<file path="src/rtl/stove_heater_driver.sv">
// stove_heater_driver: slow-PWM relay drive for one burner.
// Level is latched only at period starts, so the relay sees whole slots.
module stove_heater_driver #(
  parameter int LEVELS     = 9,
  parameter int STEP_TICKS = 1000
) (
  input  logic       clk,
  input  logic       async_nreset,
  input  logic       enable,
  input  logic [3:0] level_in,
  output logic       heater_out,
  output logic [3:0] level_active,
  output logic       period_strobe
);
  localparam int TW = $clog2(STEP_TICKS);
  localparam int SW = LEVELS > 1 ? $clog2(LEVELS) : 1;
  localparam logic [1:0] IDLE = 2'd0;
  localparam logic [1:0] HEAT = 2'd1;
  localparam logic [1:0] REST = 2'd2;

  logic [1:0]    state_q, state_d;
  logic [TW-1:0] tick_q, tick_d;
  logic [SW-1:0] slot_q, slot_d;
  logic [3:0]    level_q, level_d;
  logic          heater_q, heater_d;
  logic          strobe_q, strobe_d;
  logic          tick_wrap, period_end, start;
  logic [3:0]    lvl, slot_inc;

  always_comb begin
    lvl        = level_in > 4'(LEVELS) ? 4'(LEVELS) : level_in;
    tick_wrap  = tick_q == TW'(STEP_TICKS - 1);
    period_end = tick_wrap && slot_q == SW'(LEVELS - 1);
    slot_inc   = 4'(slot_q) + 4'd1;
    start      = enable && (state_q == IDLE || period_end);
    state_d    = IDLE;
    tick_d     = '0;
    slot_d     = '0;
    level_d    = '0;
    strobe_d   = 1'b0;
    if (start) begin
      level_d  = lvl;
      state_d  = lvl != 4'd0 ? HEAT : REST;
      strobe_d = 1'b1;
    end else if (enable) begin
      level_d = level_q;
      tick_d  = tick_wrap ? '0 : tick_q + TW'(1);
      slot_d  = tick_wrap ? slot_q + SW'(1) : slot_q;
      // heating ends once level_active whole slots have elapsed
      state_d = (state_q == HEAT && tick_wrap && slot_inc == level_q) ? REST : state_q;
    end
    heater_d = state_d == HEAT;
  end

  always_ff @(posedge clk or negedge async_nreset) begin
    if (!async_nreset) begin
      state_q  <= IDLE;
      tick_q   <= '0;
      slot_q   <= '0;
      level_q  <= '0;
      heater_q <= 1'b0;
      strobe_q <= 1'b0;
    end else begin
      state_q  <= state_d;
      tick_q   <= tick_d;
      slot_q   <= slot_d;
      level_q  <= level_d;
      heater_q <= heater_d;
      strobe_q <= strobe_d;
    end
  end

  assign heater_out    = heater_q;
  assign level_active  = level_q;
  assign period_strobe = strobe_q;
endmodule

</file>
<file path="config.mk">
export PLATFORM = asap7
export DESIGN_NAME = stove_heater_driver
export DESIGN_NICKNAME = d
export VERILOG_FILES = /design/src/rtl/stove_heater_driver.sv
export SDC_FILE = /design/constraint.sdc
export NUM_CORES = 1
export LEC_CHECK = 0
export BUFFER_PORTS_ARGS = -buffer_cell BUFx3_ASAP7_75t_R
export CAP_MARGIN = 0
export CORE_AREA = 1.5 1.5 8.7 6.1
export CORNER = TC
export CTS_BUF_LIST = BUFx8_ASAP7_75t_R
export CTS_CLUSTER_SIZE = 8
export DETAILED_ROUTE_END_ITERATION = 16
export DIE_AREA = 0 0 10.2 7.6
export PLACE_DENSITY_LB_ADDON = 0.2
export REMOVE_ABC_BUFFERS = 1
export SLEW_MARGIN = 20
export SYNTH_ARGS = -nofsm -noshare
export SYNTH_HDL_FRONTEND = slang
export SYNTH_SLANG_ARGS = --single-unit
</file>
<file path="constraint.sdc">
# times in ps, capacitances in fF
create_clock -name clk -period 330 [get_ports clk]
set_input_delay 16.5 -clock clk [delete_from_list [all_inputs] [get_ports clk]]
set_output_delay 16.5 -clock clk [all_outputs]
set_load 2 [all_outputs]
</file>
==> run metrics, run 1 <==
status finished clean; die width just over 10 um; Max-slew headroom roughly 70%; n_diodes 0; YS warnings 1; adder-cell share of the synthesized area 0%; post-cts sizing count 0; hold_buf cts 7; mapped cell area 17.51 um^2; Tightest Pin Transition roughly 96 ps; I/O Pins 13; Slew Viols, Final 0; die area 77.52 um^2; Setup crit end kind flip-flop; area of the multi-input gates 8.252 um^2; pwr dens 6880 nW/um^2; final setup vio count 0; synth unique cells 31; commonest non-fill, non-tap cells in the layout DFFASRHQNx1, TIEHIx1, INVx1, BUFx3, XNOR2x2; largest area contributor in the netlist DFFASRHQNx1; row count 16; crit start category flip-flop; Post-Route WL roughly 280 um; final std cell area, no fill 21.48 um^2; DP Worst Slack 59.83 ps; largest net degree at the start of global routing 23; register area about 8.3 um^2; post-route setup slack 59.40 ps; Fmax approximately 3.7 GHz; vias per cell 6.027; unrepaired setup endpoints after global routing no; maximum VDD drop 2825 uV; antenna viol nets, final 0; Mapped Cells 112; Routed WL per cell 1.508 um; first-pass GRT wire length 478 um; clock buffer count from CTS 3; setup TNS after final layout 0 ps; total gr overflow 0; MaxCap Viol Count 0; Max Fanout on Critical Path 6; Hold Fails Final Rpt 0; via count 1127; Bufs on Longest Clock Path 2; Tcrit/Tclk final 82.00%; Placed Area 20.27 um^2; Reg2Reg Launch Point tick_q[0]; area grow syn2layout 22.64%; number of setup buffers added after CTS 0; FFs w/ async S/R, synth 100.0%; share of the synthesized area in the top cell type a little under half; simple-gate share of the synthesized area 25.65%; worst-skew pair later-pin latency between 40 and 50 ps; # H-tree levels 1; Area contributors post-synth DFFASRHQNx1, XNOR2x2, INVx1; vias in the first global route 1041; port bufs 12; Fillers 153; top_reg_cell synth DFFASRHQNx1; clk slew on worst S/H paths approximately 16 ps; Hold Slack 6.492 ps; main combinational cell family by area after synthesis simple AND/OR/NAND/NOR gates; post-detail-place hpwl 216.7 um; Core Area 31.03 um^2; DRC 0; syn_area_per_cell 0.1563 um^2; Pleak 0.01538 uW; clk_skew 1.967 ps; die height 7.600 um; Crit path required time approximately 360 ps; arrival time at the worst endpoint 299 ps; CTS Root Cell BUFx8; fin util 69.22%; CTS tree done; Starting Density ~56%; XOR/XNOR Fraction of Synth Area 11.07%; worst setup path start tick_q[0]; Min-Delay Startpoint level_in[0]; gr usage total around 4.8%; DR iter-0 viols 26; share of cells above drive strength 1 between 30% and 40%; GPL Wtd Cong 0.5049; kind of critical path flip-flop to flip-flop; post-synthesis compound-gate area fraction 10.41%; drt pass-1 iters 2; Clock Sinks 22; Hold Path Class input pin to flip-flop; Seq cells post-synth 22; Nets 163; fin crit period 270.6 ps; sequential element share of the synthesized area 47.63%
-- cells by family after synthesis --
family | Yosys count
AND/OR/NAND/NOR | 46
flip-flops | 22
buffers and inverters | 17
AO/OA/AOI/OAI | 14
XOR/XNOR | 12
other | 1
-- cells in the mapped netlist (2+ instances only) --
cell          n
AND5x1        2
DFFASRHQNx1  22
OR3x2         2
AO32x2        2
OR2x2         6
OAI21x1       4
XNOR2x2       9
AND2x2        7
AO32x1        2
XOR2x2        2
AND4x1        2
INVx1        15
NAND2x1       6
OR3x1         6
AO22x2        2
NOR2x2        2
AND3x1        7
-- per-layer routing --
metal	global-route usage (%)	up-vias	wire, um
M1	-	437	-
M7	0	-	0
M4	1.715	15	23
M3	8.710	66	134
M2	11.70	609	112
M5	1.582	0	11
M6	0	0	0
-- worst paths after layout --
| kind | to | slack [ps] | cells past startpoint |
|---|---|---|---|
| worst min-delay path | level_active[0] | 6 | 3 |
| min in group asynchronous | level_active[3] | 12 | 3 |
| worst min register to register | tick_q[2] | 70 | 2 |
| max in group asynchronous | tick_q[5] | 294 | 3 |
| worst max register to register | tick_q[7] | 59 | 5 |
| worst max-delay path | tick_q[7] | 59 | 5 |
-- registers in the layout, summed over array words and instances (netlist names) --
signal	flops
heater_out	1
slot_q	4
tick_q	10
period_strobe	1
state_q	2
level_active	4
-- critical path, stage by stage (launching register included) --
cell and delay [ps]:
DFFASRHQNx1 73, OR3x2 54, OR3x2 47, OR3x1 37
NAND2x1 13, AND3x2 29
-- per-stage QoR --
step | std cells | power, uW
finish | 187 | 147.8
global route | 187 | 152.5
CTS | 187 | 148.1
detailed placement | 176 | 81.67
global placement | 176 | 81.40
floorplan | 132 | 73.03
-- layout make-up --
cell class	instances	share of cell area, %
well taps	32	4.345
tie cells	22	4.481
inverters	16	3.394
clock buffers	4	3.259
repair buffers	19	7.264
multi-input cells	72	38.43
flip-flops and latches	22	38.83
-- power breakdown --
part	total, uW	switching (uW)	internal, uW
registers	54.0	2.22	51.8
clock network	66.0	24.9	41.1
logic	27.7	14.7	12.9
total	148	41.9	106
Power figures use the tool's default switching activity.
==> inputs of run 2 (changes only) <==
Clock period 330 ps to 262 ps, I/O delays scaled along.
==> run 2 against run 1 <==
Sequential power increased by 25%. Cell area is 3.3% higher. Die area unchanged. Largest cell class unchanged. Hold slack got worse by 0.41 ps. Clock-buffer cell count is the same. Critical path depth is the same. Critical endpoint unchanged. Sequential share of layout area shrank 1.2 points. Clock power rose by 25%.
==> run metrics, run 2 (synthesized netlist as in run 1, its figures left out) <==
Tightest Pin Transition 97.49 ps (+1.851 ps); R2R Setup Slk 5 ps (-54 ps); clk slew on worst S/H paths 16 ps (about the same); Max-slew headroom 69.53% (-0.58 points); crit path to tick_q[7]; area grow syn2layout 26.64%; Bufs on Longest Clock Path 2 (unchanged); I/O Pins 13 (unchanged); arrival time at the worst endpoint 284 ps (-14 ps); final setup vio count 0 (unchanged); setup TNS after final layout 0 ps (unchanged); n_diodes 0 (unchanged); CP cell instances OR3x2 -> OR3x2 -> OR3x1 -> NAND2x1 -> AND3x2; pwr dens 8434 nW/um^2 (+23%); Crit-path slowest cell DFFASRHQNx1; Pwr Total 187.0 uW (+27%); Nets 171 (+4.9%); Starting Density 56.44% (unchanged); GPL Wtd Cong 0.5089 (+0.79%); Post-Route WL 309 um (+9.6%); Routed WL per cell 1.585 um (+5.1%); post-detail-place hpwl 224.8 um (+3.7%); Top reg by flops tick_q; worst setup path start tick_q[2]; fin crit period 256.6 ps (-13.99 ps); CP dominant cell by count OR3x2; Largest register FFs 10 (unchanged); CTS tree done; Slew Viols, Final 0 (unchanged); die width 10.20 um (unchanged); Setup crit end kind flip-flop; row count 16 (unchanged); max incr delay on CP 65 ps (-8 ps); DRC 0 (unchanged); status finished clean; MaxCap Viol Count 0 (unchanged); share of cells above drive strength 1 41.72% (+3.0 points); via count 1196 (+6.1%); Crit path max-delay family simple AND/OR/NAND/NOR gates; unrepaired setup endpoints after global routing no; antenna viol nets, final 0 (unchanged); Core Area 31.03 um^2 (unchanged); Fillers 156 (+2.0%); Tcrit/Tclk final 97.94% (+16 points); commonest non-fill, non-tap cells in the layout DFFASRHQNx1, TIEHIx1, BUFx3, INVx1, XNOR2x2; Clock Sinks 22 (unchanged); worst r2r dst tick_q[7]; kind of critical path flip-flop to flip-flop; port bufs 12 (unchanged); clock buffer count from CTS 3 (unchanged); maximum VDD drop 3567 uV (+26%); Hold Slack 6.082 ps (-0.4104 ps); die height 7.600 um (unchanged); Fmax 3.897 GHz (+5.5%); Buf/Inv on CP 0 (unchanged); Reg2Reg Launch Point tick_q[2]; crit start category flip-flop; gr usage total 5.231% (+0.42 points); total gr overflow 0 (unchanged); stages on the worst setup path 5 (unchanged); Hold Path Class input pin to flip-flop; CTS Root Cell BUFx8; worst-skew pair later-pin latency 45 ps (about the same); # H-tree levels 1 (unchanged); vias per cell 6.133 (+1.8%); clk_skew 1.769 ps (-0.1979 ps); worst reg2reg path depth 5 (unchanged); drt pass-1 iters 3 (+1); DR iter-0 viols 5 (-81%); die area 77.52 um^2 (unchanged); Crit path required time 290 ps (-69 ps); largest net degree at the start of global routing 23 (unchanged); first-pass GRT wire length 518 um (+8.4%); Hold Fails Final Rpt 0 (unchanged); Pleak 0.01692 uW (+10%); post-cts sizing count 0 (unchanged); vias in the first global route 1155 (+11%); Max Fanout on Critical Path 6 (unchanged)
[run 2: how the worst min path moves through the flow]
stage	start	to	slack (ps)	depth (start not counted)
detailed placement	async_nreset	level_active[2]	21	1
finish	enable	state_q[1]	6	4
global placement	async_nreset	level_active[2]	21	1
CTS	enable	state_q[1]	6	4
global route	enable	state_q[1]	6	4
floorplan	async_nreset	heater_out	-8	0
[run 2: repair_timing]
item                                    in CTS  in global routing
endpoints found under the hold margin       27                  0
setup buffers                                0                  2
endpoints found under the setup margin       0                  1
hold buffers                                 7                  0
[run 2: worst min-delay path, cell delays in order]
cell and delay (ps):
BUFx2 15, BUFx3 17, OAI21x1 10, OAI22x1 9
[run 2: power breakdown]
| part | switching, uW | internal [uW] | total [uW] | leakage (uW) |
|---|---|---|---|---|
| Sequential | 2.26 | 65.3 | 67.6 | 0.00324 |
| Clock | 31.0 | 51.8 | 82.7 | 0.000955 |
| Combinational | 19.5 | 17.2 | 36.7 | 0.0127 |
[run 2: metrics by stage]
step	setup WS [ps]	utilization [%]	instance area [um^2]	std cells
global route	0.1475	71.48	22.18	195
detailed placement	4.370	67.01	20.79	182
CTS	3.110	70.91	22.00	193
global placement	7.754	67.01	20.79	182
finish	5.388	71.48	22.18	195
floorplan	1.550	-	18.28	132
[run 2: final cells by class]
cell class / count / area [um^2] / share of cell area (%)
tie: 22 / 0.9623 / 4.339
timing repair buffer: 27 / 2.260 / 10.19
inverter: 16 / 0.7290 / 3.287
clock buffer: 4 / 0.6998 / 3.156
multi-input combinational: 72 / 8.252 / 37.21
sequential: 22 / 8.340 / 37.61
tap: 32 / 0.9331 / 4.208
[run 2: metal layers]
layer | share of wire (%) | track usage [%] | wire length [um]
M7 | 0 | 0 | 0
M2 | 40 | 12.20 | 123
M5 | 2.6 | 1.091 | 8
M6 | 0 | 0 | 0
M4 | 9.1 | 2.090 | 28
M3 | 48 | 10.18 | 148
==> inputs of run 3 (changes only) <==
Settings changed: CORE_AREA 1.5 1.5 8.7 6.1 to 1.5 1.5 8.9 6.2, DIE_AREA 0 0 10.2 7.6 to 0 0 10.4 7.7, GPL_TIMING_DRIVEN set to 0.
==> run 3 against run 2 <==
Cell area increased by 0.13%. Sequential share of layout area barely moved. Setup slack got worse by 0.80 ps. Sequential power is essentially flat. Critical path depth unchanged. Fmax decreased by 0.31%. Register-to-register slack barely moved.
==> run metrics, run 3 (synthesized netlist as in run 1, its figures left out) <==
drt pass-1 iters 4 (+1); Min-Delay Startpoint enable; Hold Fails Final Rpt 0 (unchanged); Setup crit end kind flip-flop; Crit path required time 303 ps (+13 ps); top layer reached by signal wires M5; crit start category flip-flop; Pleak 0.01703 uW (+0.65%); Tcrit/Tclk final 98.25% (+0.30 points); clk slew on worst S/H paths 16 ps (about the same); Largest register FFs 10 (unchanged); Fillers 168 (+7.7%); total gr overflow 0 (unchanged); Bufs on Longest Clock Path 2 (unchanged); Slew Viols, Final 0 (unchanged); n_diodes 0 (unchanged); Top reg by flops tick_q; Buf/Inv on CP 0 (unchanged); commonest non-fill, non-tap cells in the layout DFFASRHQNx1, TIEHIx1, BUFx3, INVx1, XNOR2x2; DP Worst Slack -10.27 ps (-14.64 ps); Crit-path slowest cell DFFASRHQNx1; fin util 69.99% (-1.5 points); Hold Slack 6.200 ps (+0.1177 ps); Max Fanout on Critical Path 6 (unchanged); fin crit period 257.4 ps (+0.7965 ps); first-pass GRT wire length 544 um (+5.0%); final setup vio count 0 (unchanged); area grow syn2layout 26.81%; I/O Pins 13 (unchanged); die area 80.08 um^2 (+3.3%); Tightest Pin Transition 95.98 ps (-1.514 ps); vias in the first global route 1193 (+3.3%); DR iter-0 viols 6 (+1); routed length on M4 29 um (+3.6%); # H-tree levels 1 (unchanged); clk_skew 1.997 ps (+0.2286 ps); Post-Layout Cell Count 195 (unchanged); GPL Wtd Cong 0.5418 (+6.5%); antenna viol nets, final 0 (unchanged); max incr delay on CP 82 ps (+17 ps); DRC 0 (unchanged); Routed WL per cell 1.641 um (+3.6%); CTS Root Cell BUFx8; Nets 171 (unchanged); kind of critical path flip-flop to flip-flop; Max-slew headroom 70.01% (+0.47 points); wl on M2 117 um (-4.9%); worst-skew pair later-pin latency 45 ps (about the same); post-route setup slack 4.591 ps (-0.7965 ps); port bufs 12 (unchanged); vias per cell 6.179 (+0.75%); MaxCap Viol Count 0 (unchanged); Fmax 3.885 GHz (-0.31%); gr usage total 5.219% (-0.012 points); status finished clean; via count 1205 (+0.75%); Hold Path Class input pin to flip-flop; share of cells above drive strength 1 42.94% (+1.2 points); clock buffer count from CTS 3 (unchanged); maximum VDD drop 3696 uV (+3.6%); Reg2Reg Launch Point slot_q[1]; largest net degree at the start of global routing 23 (unchanged); die height 7.700 um (+1.3%); Crit path max-delay family simple AND/OR/NAND/NOR gates; Clock Sinks 22 (unchanged); M3 WL post-DR 164 um (+11%); worst setup path start slot_q[1]; Core Area 31.73 um^2 (+2.3%); Inst Count DP 176 (-3.3%); pwr dens 8438 nW/um^2 (about the same); die width 10.40 um (+2.0%); Starting Density 55.19% (-1.2 points); CTS tree done; arrival time at the worst endpoint 298 ps (+14 ps); post-detail-place hpwl 230.8 um (+2.7%); Post-Route WL 320 um (+3.6%); row count 16 (unchanged); CP cell instances XOR2x2 -> AND5x1 -> NOR2x1 -> OR3x1 -> AO32x2
==> run 3: worst register-to-register path, stage delays in order, from the launching register on <==
cell and delay, ps:
DFFASRHQNx1 82, XOR2x2 44, AND5x1 43, NOR2x1 17, OR3x1 31, AO32x2 37
==> run 3: area by class of cell <==
type / count / area (um^2) / area share, %
Sequential cell: 22 / 8.340 / 37.56
Multi-Input combinational cell: 72 / 8.281 / 37.29
Timing Repair Buffer: 27 / 2.260 / 10.18
Tie cell: 22 / 0.9623 / 4.334
Tap cell: 32 / 0.9331 / 4.202
Inverter: 16 / 0.7290 / 3.283
Clock buffer: 4 / 0.6998 / 3.152
==> run 3: worst paths after layout <==
path / end / slack, ps / cells past startpoint
worst min-delay path: state_q[1] / 6 / 4
min in group asynchronous: level_active[1] / 7 / 3
worst max register to register: state_q[0] / 5 / 5
worst max-delay path: state_q[0] / 5 / 5
max in group asynchronous: heater_out / 230 / 3
worst min register to register: tick_q[7] / 71 / 2
==> run 3: metal layers <==
| layer | up-vias | global-route usage (%) |
|---|---|---|
| M1 | 454 | - |
| M2 | 664 | 11.33 |
| M3 | 76 | 10.61 |
| M4 | 11 | 2.249 |
| M5 | 0 | 1.124 |
| M6 | 0 | 0 |
| M7 | - | 0 |
==> run 3: report_power, final <==
| group | switching [uW] | internal (uW) |
|---|---|---|
| sequential | 2.31 | 65.3 |
| combinational | 19.7 | 17.3 |
| clock | 31.1 | 51.8 |
| total | 53.0 | 134 |
==> run 3: metrics by stage <==
stage          instance area, um^2  power (uW)  TNS, ps
2_1_floorplan                18.28       91.98        0
3_3_place_gp                 20.27       102.6   -7.084
3_5_place_dp                 20.27       103.1   -23.11
4_1_cts                      21.65       188.2        0
5_1_grt                      22.21       194.0   -3.399
6_report                     22.21       187.4        0
==> run 3: what timing repair did <==
action                                  4_1_cts  5_1_grt
endpoints found under the setup margin        4        7
endpoints found under the hold margin        27        0
resized for setup                             0        2
setup buffers                                 2        6
hold buffers                                  7        0
pin swaps                                     0        5
